File: src/rtl/regfile_pkg.sv
// Shared constants for the register-file writeback path: default widths and
// the fixed requester slots feeding the writeback arbiter.
package regfile_pkg;

  localparam int B_DEFAULT = 32;
  localparam int W_DEFAULT = 5;
  localparam int N_DEFAULT = 3;

  localparam int REQ_ALU    = 0;
  localparam int REQ_LOAD   = 1;
  localparam int REQ_MULDIV = 2;

endpackage

File: src/rtl/rr_arbiter.sv
// Round-robin arbiter: the search starts one past the last granted requester.
// The pointer moves only when the grant is actually taken.
module rr_arbiter #(
  parameter int N = 3
) (
  input  logic         clk,
  input  logic         rst_n,
  input  logic [N-1:0] req,
  input  logic         advance,
  input  logic         stall,
  output logic [N-1:0] grant
);

  localparam int LW = (N > 1) ? $clog2(N) : 1;

  logic [LW-1:0] last_grant;
  logic [LW-1:0] grant_idx;
  logic          found;

  // Unroll over every pointer value so that all request indices are constants.
  always_comb begin
    grant = '0;
    found = 1'b0;
    for (int l = 0; l < N; l++) begin
      if (last_grant == LW'(l)) begin
        for (int k = 1; k <= N; k++) begin
          if (!found && req[(l + k) % N]) begin
            grant[(l + k) % N] = 1'b1;
            found              = 1'b1;
          end
        end
      end
    end
    if (stall) grant = '0;
  end

  always_comb begin
    grant_idx = last_grant;
    for (int i = 0; i < N; i++) begin
      if (grant[i]) grant_idx = LW'(i);
    end
  end

  always_ff @(posedge clk or negedge rst_n) begin
    if (!rst_n) begin
      last_grant <= LW'(N - 1);
    end else if (advance) begin
      last_grant <= grant_idx;
    end
  end

endmodule

File: src/rtl/regfile_wb_arbiter.sv
// Writeback arbiter for the register file: picks one requester per cycle,
// registers the write, and tracks outstanding destinations in a busy scoreboard.
module regfile_wb_arbiter
  import regfile_pkg::*;
#(
  parameter int B = B_DEFAULT,
  parameter int W = W_DEFAULT,
  parameter int N = N_DEFAULT
) (
  input  logic            clk,
  input  logic            rst_n,
  input  logic [N-1:0]    req_valid,
  input  logic [N*W-1:0]  req_addr,
  input  logic [N*B-1:0]  req_data,
  output logic [N-1:0]    req_ready,
  input  logic            wb_stall,
  input  logic            iss_valid,
  input  logic [W-1:0]    iss_addr,
  output logic            wr_en,
  output logic [W-1:0]    w_addr,
  output logic [B-1:0]    w_data,
  output logic [2**W-1:0] busy
);

  // Handshake: requester i transfers on an edge where req_valid[i] && req_ready[i];
  // it holds valid, addr and data stable until then. req_ready depends on
  // req_valid, never the reverse.
  logic [N-1:0]    grant;
  logic            hs;
  logic [W-1:0]    sel_addr;
  logic [B-1:0]    sel_data;
  logic [2**W-1:0] busy_next;

  rr_arbiter #(
    .N(N)
  ) u_arb (
    .clk     (clk),
    .rst_n   (rst_n),
    .req     (req_valid),
    .advance (hs),
    .stall   (wb_stall | ~rst_n),
    .grant   (grant)
  );

  assign req_ready = grant;
  assign hs        = |(req_valid & grant);

  always_comb begin
    sel_addr = '0;
    sel_data = '0;
    for (int i = 0; i < N; i++) begin
      if (grant[i]) begin
        sel_addr = req_addr[i*W +: W];
        sel_data = req_data[i*B +: B];
      end
    end
  end

  // Address 0 is a sink: the request is consumed but nothing is written.
  always_ff @(posedge clk or negedge rst_n) begin
    if (!rst_n) begin
      wr_en  <= 1'b0;
      w_addr <= '0;
      w_data <= '0;
    end else begin
      wr_en <= hs && (sel_addr != '0);
      if (hs && (sel_addr != '0)) begin
        w_addr <= sel_addr;
        w_data <= sel_data;
      end
    end
  end

  // Set is applied after clear so a new issue to the same register wins.
  always_comb begin
    busy_next = busy;
    if (wr_en) busy_next[w_addr] = 1'b0;
    if (iss_valid && (iss_addr != '0)) busy_next[iss_addr] = 1'b1;
    busy_next[0] = 1'b0;
  end

  always_ff @(posedge clk or negedge rst_n) begin
    if (!rst_n) begin
      busy <= '0;
    end else begin
      busy <= busy_next;
    end
  end

endmodule
File: config.mk
export PLATFORM = ihp-sg13g2
export DESIGN_NAME = regfile_wb_arbiter
export DESIGN_NICKNAME = d
export VERILOG_FILES = /design/src/rtl/regfile_pkg.sv /design/src/rtl/rr_arbiter.sv /design/src/rtl/regfile_wb_arbiter.sv
export SDC_FILE = /design/constraint.sdc
export NUM_CORES = 1
export LEC_CHECK = 0
export ABC_AREA = 1
export BUFFER_PORTS_ARGS = -buffer_cell sg13g2_buf_2
export CAP_MARGIN = 15
export CORE_MARGIN = 20
export CORE_UTILIZATION = 51
export DETAILED_ROUTE_END_ITERATION = 7
export PLACE_DENSITY = 0.93
export SKIP_LAST_GASP = 1
export SYNTH_ARGS = -nofsm -noshare
export SYNTH_HDL_FRONTEND = slang
export SYNTH_SLANG_ARGS = --single-unit
File: constraint.sdc
create_clock -name clk -period 2.78 [get_ports clk]
set_clock_uncertainty 0.15 [all_clocks]
set_input_delay 0.556 -clock clk [delete_from_list [all_inputs] [get_ports clk]]
set_output_delay 0.556 -clock clk [all_outputs]
set_load 0.005 [all_outputs]
==> reports/summary.txt, run 1 <==
first-pass iteration count of the detailed router: 4
Tightest Pin Transition: 0.4212 ns
Pleak: 363.7 nW
design internal power: 2.686 mW
starting density of the core: 53.00%
largest net degree at the start of global routing: 17
post-synth top area cell: dfrbpq_1
WS Path Type: in2out
first-pass GRT wire length: 31.23 mm
Final Critical Period: 2.058 ns
CTS tree: built
I/O pin count: 196
CTS root buffer: buf_4
area added between synthesis and finish: 26.35%
setup TNS: 0 ns
Ys Warns: 1
Yosys reg bits: 71
FILL cells: 705
Worst EP required: 2.07 ns
status: finished with violations
RR Startpoint: u_arb.last_grant[1]
share of layout cells above drive strength 1: 39.92%
final instance area: 9491 um2
crit path DAT: 1.35 ns
Hold Buf Count CTS: 0
drt drc: 0
pins over their fanout limit: 1
Max Freq: 0.4859 GHz
dominant cells by area after synthesis: dfrbpq_1, nand3_1, nand2_1
synthesized area per cell: 14.99 um2
vias per std cell: 6.042
Startpoint Class: input pin
Clk pin slew, worst setup/hold paths: 0.03 ns
commonest non-fill, non-tap cell in the layout: buf_2
Gate Count Post-Synth: 501
Synthesized Nets: 624
final worst slack: 0.7218 ns
synthesized area: 7512 um2
DRT iter0 DRCs: 370
GPL Wtd Cong: 0.6496
final layout net count: 850
Die Width: 161.4 um
RSZ-0062 raised after global routing: no
min-delay src: busy[18]
DR WL/cell: 28.33 um
Clock Power Share: 19.5%
most frequent cells in the layout: buf_2, nand2_1, nand3_1
switching share of power: 27.77%
dpl cell area: 9050 um2
CTS Buf Count: 17
clock buffer depth: 2
GRT Resource Usage Total: 10.68%
register area share after synthesis: 46.30%
crit-path max FO: 8
Seq pwr share: 53.9%
synth unique cells: 23
insertion delay to the later sink of the worst-skew pair: 0.33 ns
post-route ant nets: 0
switching power: 1.033 mW
Worst Hold Class: reg2reg
H-tree levels: 4
Die Ht: 161.4 um
Post-CTS Repair Setup Buffers: 0
Metal2 WL: 9.894 mm
vias: 4,435
clock sinks: 71
P per Cell Area: 391.9 nW/um2
final hold slack: 0.1421 ns
logic gate share of total power: 26.6%
max_cap viols: 0
Core ar.: 14,170 um2
Final Hold Fails: 0
row count: 31
Antenna Cells: 0
final setup fails: 0
max_slew headroom: 83.20%
Metal3 WL: 9.673 mm
Metal4 Routed Length: 1.206 mm
worst setup path startpoint: rst_n
Overflow after GRT: 0
max-slew violations: 0
drt total wl: 20.79 mm
Worst VDD drop: 9.249 mV
top-area cell type share of the netlist area: 46.30%
Post-Place Setup Slack: 0.6201 ns
CP Capture Type: primary output
die area: 26,040 um2
number of global-route vias before repair: 4,460
initial antenna violation count: 0
detailed placer's ending HPWL: 17.20 mm
Post-CTS Resized: 0
failing checks: max-fanout violations
n_taps: 0
top_reg_cell synth: dfrbpq_1
Port Buffer Count: 194
post-route clock period utilization: 74.04%
==> layer usage <==
metal	GRT usage [%]	up-vias	part of all wire, %
Metal5	0	-	0.082
Metal4	0.3156	5	5.8
Metal3	17.43	243	47
Metal2	25.98	2020	48
Metal1	-	2167	-
==> Yosys cell counts, types with 2 or more instances <==
cell / number
buf_2: 9
buf_16: 6
inv_2: 6
nand2b_1: 2
nand2_2: 64
buf_8: 4
o21ai_1: 61
nand4_1: 4
nand2_1: 119
nor2b_2: 3
nor2b_1: 5
nor2_2: 3
nand3_1: 104
nor2_1: 10
buf_4: 2
inv_1: 16
nor3_2: 2
dfrbpq_1: 71
buf_1: 6
==> final timing paths <==
| check | endpoint | slack [ns] | cells after the start |
|---|---|---|---|
| setup / recovery | req_ready[1] | 0.72 | 7 |
| setup reg to reg | w_data[17] | 0.93 | 10 |
| max in group asynchronous | w_data[3] | 1.18 | 5 |
| hold reg to reg | busy[18] | 0.14 | 2 |
| hold / removal | busy[18] | 0.14 | 2 |
| min in group asynchronous | u_arb.last_grant[1] | 0.55 | 2 |
==> area by class of cell <==
cell class / count / area [um2] / share of cell area, %
flip-flops and latches: 71 / 3478 / 36.65
inverters: 23 / 141.5 / 1.491
tie cells: 1 / 7.258 / 0.07647
clock inverters: 9 / 48.99 / 0.5162
multi-input cells: 379 / 3364 / 35.44
repair buffers: 234 / 2059 / 21.70
clock buffers: 17 / 391.9 / 4.129
==> power by group through the flow <==
stage,sequential (mW),clock [mW],combinational (mW)
2_1_floorplan,1.97,0,0.644
3_3_place_gp,2.00,0,0.937
3_5_place_dp,2.01,0,0.977
4_1_cts,2.01,0.733,0.988
5_1_grt,2.03,0.772,1.08
6_report,2.01,0.726,0.989
==> kinds of logic after synthesis <==
kind of cell / synth area share, %
other cells: 0.09662
buf+inv: 8.816
flops: 46.30
compound gates: 7.560
simple gates: 37.22
==> worst max-delay path, stage by stage <==
cell and delay, ns:
buf_2 0.09, nand3_1 0.11, nor2_2 0.14, nand2_2 0.10
inv_2 0.06, buf_1 0.16, buf_2 0.13
==> per-stage QoR <==
stage	power [mW]	std cells	util, %
3_3_place_gp	2.936	708	63.85
4_1_cts	3.727	734	66.96
3_5_place_dp	2.989	708	63.85
2_1_floorplan	2.614	501	-
5_1_grt	3.888	734	66.96
6_report	3.720	734	66.96
==> sequential cells by signal, indices dropped and copies added (netlist names) <==
signal / cells
w_addr: 5
u_arb.last_grant: 2
w_data: 32
busy: 31
wr_en: 1
(Power assumes the default switching activity.)
==> run 2: changes to the inputs <==
--- a/config.mk
+++ b/config.mk
@@ -9,9 +9,9 @@
 export BUFFER_PORTS_ARGS = -buffer_cell sg13g2_buf_2
 export CAP_MARGIN = 15
 export CORE_MARGIN = 20
-export CORE_UTILIZATION = 51
+export CORE_UTILIZATION = 50
 export DETAILED_ROUTE_END_ITERATION = 7
-export PLACE_DENSITY = 0.93
+export PLACE_DENSITY = 0.92
 export SKIP_LAST_GASP = 1
 export SYNTH_ARGS = -nofsm -noshare
 export SYNTH_HDL_FRONTEND = slang
==> constraint.sdc (replaced) <==
create_clock -name clk -period 2 [get_ports clk]
set_clock_uncertainty 0.15 [all_clocks]
set_input_delay 0.4 -clock clk [delete_from_list [all_inputs] [get_ports clk]]
set_output_delay 0.4 -clock clk [all_outputs]
set_load 0.005 [all_outputs]
==> reports/summary.txt, run 2 (synthesized netlist as in run 1, its figures left out) <==
status: finished with violations
failing checks: max-fanout violations
largest delay contributor family on the critical path: simple AND/OR/NAND/NOR gates
largest net degree at the start of global routing: 17 (unchanged)
GPL Wtd Cong: 0.6396 (-1.5%)
DR WL/cell: 26.95 um (-4.8%)
max_slew headroom: 82.30% (-0.90 points)
crit-path max FO: 8 (unchanged)
most frequent cells in the layout: buf_2, nand2_1, nand3_1
clock buffer depth: 2 (unchanged)
row count: 31 (unchanged)
final layout net count: 855 (+0.59%)
non-filler cells, final: 739 (+0.68%)
final hold slack: 0.1436 ns (+0.001556 ns)
CTS tree: built
I/O pin count: 196 (unchanged)
starting density of the core: 52.37% (-0.62 points)
cells along the critical path: inv_4 > nor2_1 > nor3_2 > nand3_1 > nand3_1 > nor2_1 > buf_2 > nand3_1 > nand2_2
Placed Instances: 713 (+0.71%)
Worst VDD drop: 12.82 mV (+39%)
post-route clock period utilization: 85.11%
n_taps: 0 (unchanged)
Max stage delay cell, worst path: nor2_1
area added between synthesis and finish: 27.61%
Post-CTS Repair Setup Buffers: 0 (unchanged)
die area: 26,430 um2 (+1.5%)
crit-path most repeated cell: nand3_1
vias per std cell: 5.775 (-4.4%)
max incr delay on CP: 0.35 ns (+0.19 ns)
Final Hold Fails: 0 (unchanged)
max FFs per register: 32 (unchanged)
detailed placer's ending HPWL: 16.70 mm (-2.9%)
Final Util: 66.83% (-0.13 points)
drt drc: 0 (unchanged)
Clk pin slew, worst setup/hold paths: 0.03 ns (about the same)
GRT Resource Usage Total: 10.12% (-0.56 points)
CTS root buffer: buf_4
Die Ht: 162.6 um (+0.75%)
Metal4 usage: 0.05202% (-0.26 points)
pins over their fanout limit: 1 (unchanged)
Worst Hold Class: reg2reg
initial antenna violation count: 0 (unchanged)
dpl cell area: 9145 um2 (+1.0%)
first-pass GRT wire length: 29.79 mm (-4.6%)
WS Path Type: reg2reg
Metal3 Usage GRT: 17.10% (-0.33 points)
Core ar.: 14,340 um2 (+1.2%)
first-pass iteration count of the detailed router: 4 (unchanged)
Overflow after GRT: 0 (unchanged)
Startpoint Class: register
crit path DAT: 1.76 ns (+0.41 ns)
P per Cell Area: 539.3 nW/um2 (+38%)
Max Freq: 0.5875 GHz
Final Power: 5.169 mW (+39%)
worst path buffer plus inverter count: 2 (-2)
Worst EP required: 2.06 ns (about the same)
Antenna Cells: 0 (unchanged)
Top reg by flops: w_data
max-slew violations: 0 (unchanged)
final instance area: 9585 um2 (+0.99%)
Port Buffer Count: 194 (unchanged)
number of global-route vias before repair: 4,416 (-0.99%)
Final Critical Period: 1.702 ns
DRT iter0 DRCs: 327 (-12%)
post-route ant nets: 0 (unchanged)
biggest regs: w_data x32, busy x31, w_addr x5
final setup fails: 0 (unchanged)
setup TNS: 0 ns (unchanged)
max_cap viols: 0 (unchanged)
Die Width: 162.6 um (+0.75%)
Hold Buf Count CTS: 0 (unchanged)
CP Capture Type: register
stages on the worst setup path: 9 (+2)
clock sinks: 71 (unchanged)
drt total wl: 19.92 mm (-4.2%)
hold path cells: 2 (unchanged)
share of layout cells above drive strength 1: 41.00% (+1.1 points)
vias: 4,268 (-3.8%)
Pleak: 366.4 nW (+0.75%)
Post-Place Setup Slack: 0.05852 ns (-0.5616 ns)
Most Crowded Layer GR: Metal2
RSZ-0062 raised after global routing: no
final worst slack: 0.2979 ns (-0.4239 ns)
Metal2 GRT Util: 24.10% (-1.9 points)
CTS Buf Count: 17 (unchanged)
commonest non-fill, non-tap cell in the layout: buf_2
Worst R2R Path Depth: 9 (-1)
H-tree levels: 4 (unchanged)
insertion delay to the later sink of the worst-skew pair: 0.33 ns (about the same)
Tightest Pin Transition: 0.4438 ns (+0.02263 ns)
Post-CTS Resized: 0 (unchanged)
-- run 2: worst paths after layout --
path | start | endpoint | slack [ns]
max in group asynchronous | rst_n | w_data[27] | 0.90
min in group asynchronous | rst_n | w_data[24] | 0.36
max | u_arb.last_grant[0] | w_data[6] | 0.30
min reg2reg | busy[21] | busy[21] | 0.14
min | busy[21] | busy[21] | 0.14
max reg2reg | u_arb.last_grant[0] | w_data[6] | 0.30
-- run 2: metal layers --
layer / wire length, um / vias up
Metal5: 24 / -
Metal4: 815 / 3
Metal3: 9501 / 149
Metal2: 9577 / 1935
Metal1: - / 2181
-- run 2: where the power goes --
part / switching [mW] / total [mW] / internal, mW
clock: 0.390 / 1.01 / 0.616
sequential: 0.229 / 2.77 / 2.55
combinational: 0.788 / 1.39 / 0.600
total: 1.41 / 5.17 / 3.76
-- run 2: area by class of cell --
cell class,instances,area [um2]
fill,728,4757
sequential,71,3478
multi-input combinational,379,3364
timing repair buffer,239,2154
clock buffer,17,391.9
inverter,23,141.5
clock inverter,9,48.99
tie,1,7.258
-- run 2: worst register-to-register path, delay by kind of cell (launching register included) --
family        cells  stage delay, ns
simple gates      7            0.94
buf+inv           2            0.27
flops             1            0.22
==> run 3: changes to the inputs <==
--- a/config.mk
+++ b/config.mk
@@ -8,8 +8,11 @@
 export ABC_AREA = 1
 export BUFFER_PORTS_ARGS = -buffer_cell sg13g2_buf_2
 export CAP_MARGIN = 15
+export CELL_PAD_IN_SITES_DETAIL_PLACEMENT = 1
+export CELL_PAD_IN_SITES_GLOBAL_PLACEMENT = 2
 export CORE_MARGIN = 20
-export CORE_UTILIZATION = 50
+export CORE_UTILIZATION = 30
+export CTS_CLUSTER_DIAMETER = 80
 export DETAILED_ROUTE_END_ITERATION = 7
 export PLACE_DENSITY = 0.92
 export SKIP_LAST_GASP = 1
==> reports/summary.txt, run 3 (synthesized netlist as in run 1, its figures left out) <==
GRT Resource Usage Total: 7.994% (-2.1 points)
crit-path most repeated cell: buf_2
Metal2 WL: 12.29 mm (+28%)
CP Capture Type: primary output
final worst slack: 0.3161 ns (+0.01818 ns)
largest net degree at the start of global routing: 17 (unchanged)
Worst EP required: 1.45 ns (-0.61 ns)
commonest non-fill, non-tap cell in the layout: buf_2
share of layout cells above drive strength 1: 40.87% (-0.14 points)
initial antenna violation count: 0 (unchanged)
CTS tree: built
setup TNS: 0 ns (unchanged)
first-pass iteration count of the detailed router: 4 (unchanged)
row count: 41 (+32%)
area of the multi-input gates: 3364 um2 (unchanged)
Worst VDD drop: 9.870 mV (-23%)
max_cap viols: 0 (unchanged)
GPL Wtd Cong: 0.6266 (-2.0%)
RSZ-0062 raised after global routing: no
Max stage delay cell, worst path: nor2b_2
final hold slack: 0.1431 ns (-0.0005130 ns)
Overflow after GRT: 0 (unchanged)
Clk pin slew, worst setup/hold paths: 0.03 ns (about the same)
CTS root buffer: buf_8
H-tree levels: 4 (unchanged)
insertion delay to the later sink of the worst-skew pair: 0.29 ns (-0.04 ns)
DRT iter0 DRCs: 246 (-25%)
Final Hold Fails: 0 (unchanged)
crit path DAT: 1.13 ns (-0.63 ns)
starting density of the core: 30.69% (-22 points)
failing checks: max-fanout violations
largest delay contributor family on the critical path: buffers and inverters
Seq pwr share: 46.7% (-7.0 points)
area added between synthesis and finish: 33.36%
worst path buffer plus inverter count: 4 (+2)
pins over their fanout limit: 1 (unchanged)
status: finished with violations
max_slew headroom: 80.81% (-1.5 points)
vias: 4,271 (+0.070%)
post-route ant nets: 0 (unchanged)
design internal power: 4.388 mW (+17%)
clock sinks: 71 (unchanged)
switching power: 1.566 mW (+11%)
logic gate share of total power: 24.4% (-2.5 points)
max incr delay on CP: 0.17 ns (-0.18 ns)
P per Cell Area: 594.5 nW/um2 (+10%)
Metal3 WL: 10.62 mm (+12%)
Die Ht: 198.2 um (+22%)
Post-CTS Repair Setup Buffers: 0 (unchanged)
n_taps: 0 (unchanged)
clock buffer depth: 2 (unchanged)
detailed placer's ending HPWL: 19.32 mm (+16%)
final instance area: 10,020 um2 (+4.5%)
first-pass GRT wire length: 35.11 mm (+18%)
final setup fails: 0 (unchanged)
post-route clock period utilization: 84.20% (-0.91 points)
final layout net count: 855 (unchanged)
Clock Power Share: 28.9% (+9.4 points)
Final Critical Period: 1.684 ns (-0.01818 ns)
Pleak: 898.8 nW (+150%)
Die Width: 198.2 um (+22%)
crit-path max FO: 8 (unchanged)
I/O pin count: 196 (unchanged)
Port Buffer Count: 194 (unchanged)
Tightest Pin Transition: 0.4813 ns (+0.03746 ns)
Startpoint Class: input pin
cells along the critical path: buf_2 > inv_1 > nor2_1 > nor2b_2 > nand2_2 > inv_2 > buf_2
Core ar.: 24,470 um2 (+71%)
FILL cells: 1,802 (+150%)
drt drc: 0 (unchanged)
Worst Hold Class: reg2reg
WS Path Type: in2out
Metal4 Routed Length: 426 um (-48%)
Post-Place Setup Slack: 0.1078 ns (+0.04925 ns)
number of global-route vias before repair: 4,685 (+6.1%)
biggest regs: w_data x32, busy x31, w_addr x5
max FFs per register: 32 (unchanged)
Max Freq: 0.5939 GHz (+1.1%)
Post-CTS Resized: 0 (unchanged)
CTS Buf Count: 17 (unchanged)
Antenna Cells: 0 (unchanged)
Reg area: 3478 um2 (unchanged)
die area: 39,300 um2 (+49%)
Top reg by flops: w_data
most frequent cells in the layout: buf_2, nand2_1, nand3_1
DR WL/cell: 31.58 um (+17%)
drt total wl: 23.34 mm (+17%)
dpl cell area: 9219 um2 (+0.81%)
max-slew violations: 0 (unchanged)
switching share of power: 26.30% (-0.91 points)
vias per std cell: 5.779 (about the same)
Hold Buf Count CTS: 0 (unchanged)
[run 3: cell count changes in the layout (fill, tap and decap cells not counted)]
cell    previous run  this run
buf_1             33        34
buf_16             0        16
buf_4              4         1
buf_2            201       196
buf_8             18         9
[run 3: layout make-up]
cell class | count | share of cell area, %
clock inverter | 9 | 0.4890
multi-input combinational | 379 | 33.58
sequential | 71 | 34.72
clock buffer | 17 | 7.481
timing repair buffer | 239 | 22.24
tie | 1 | 0.07245
inverter | 23 | 1.413
[run 3: final timing paths]
check	start	to	slack, ns	depth (start not counted)
setup / recovery	rst_n	req_ready[2]	0.32	7
hold / removal	busy[24]	busy[24]	0.14	2
setup reg to reg	u_arb.last_grant[0]	w_data[29]	0.36	12
hold reg to reg	busy[24]	busy[24]	0.14	2
max in group asynchronous	rst_n	w_data[4]	0.79	4
min in group asynchronous	rst_n	busy[30]	0.19	1
[run 3: worst register-to-register path, delay by kind of cell, from the launching register on]
family / cells / stage delay (ns)
buf+inv: 2 / 0.26
flops: 1 / 0.22
simple gates: 10 / 0.89
[run 3: per-stage QoR]
stage               util (%)  cells  power (mW)
floorplan                  -    501       3.633
global placement       37.67    713       4.209
global route           40.93    739       6.259
finish                 40.93    739       5.955
detailed placement     37.67    713       4.268
CTS                    40.93    739       6.022
[run 3: power by group through the flow]
stage          Combinational (mW)  Clock, mW  Sequential [mW]
2_1_floorplan               0.895          0             2.74
3_3_place_gp                 1.43          0             2.78
3_5_place_dp                 1.47          0             2.80
4_1_cts                      1.48       1.76             2.79
5_1_grt                      1.62       1.81             2.82
6_report                     1.45       1.72             2.78
[run 3: layer usage]
layer	vias up	GRT usage, %	part of all wire (%)
Metal1	2184	-	-
Metal2	2020	20.18	53
Metal3	67	12.65	46
Metal4	0	0	1.8
Metal5	-	0	0
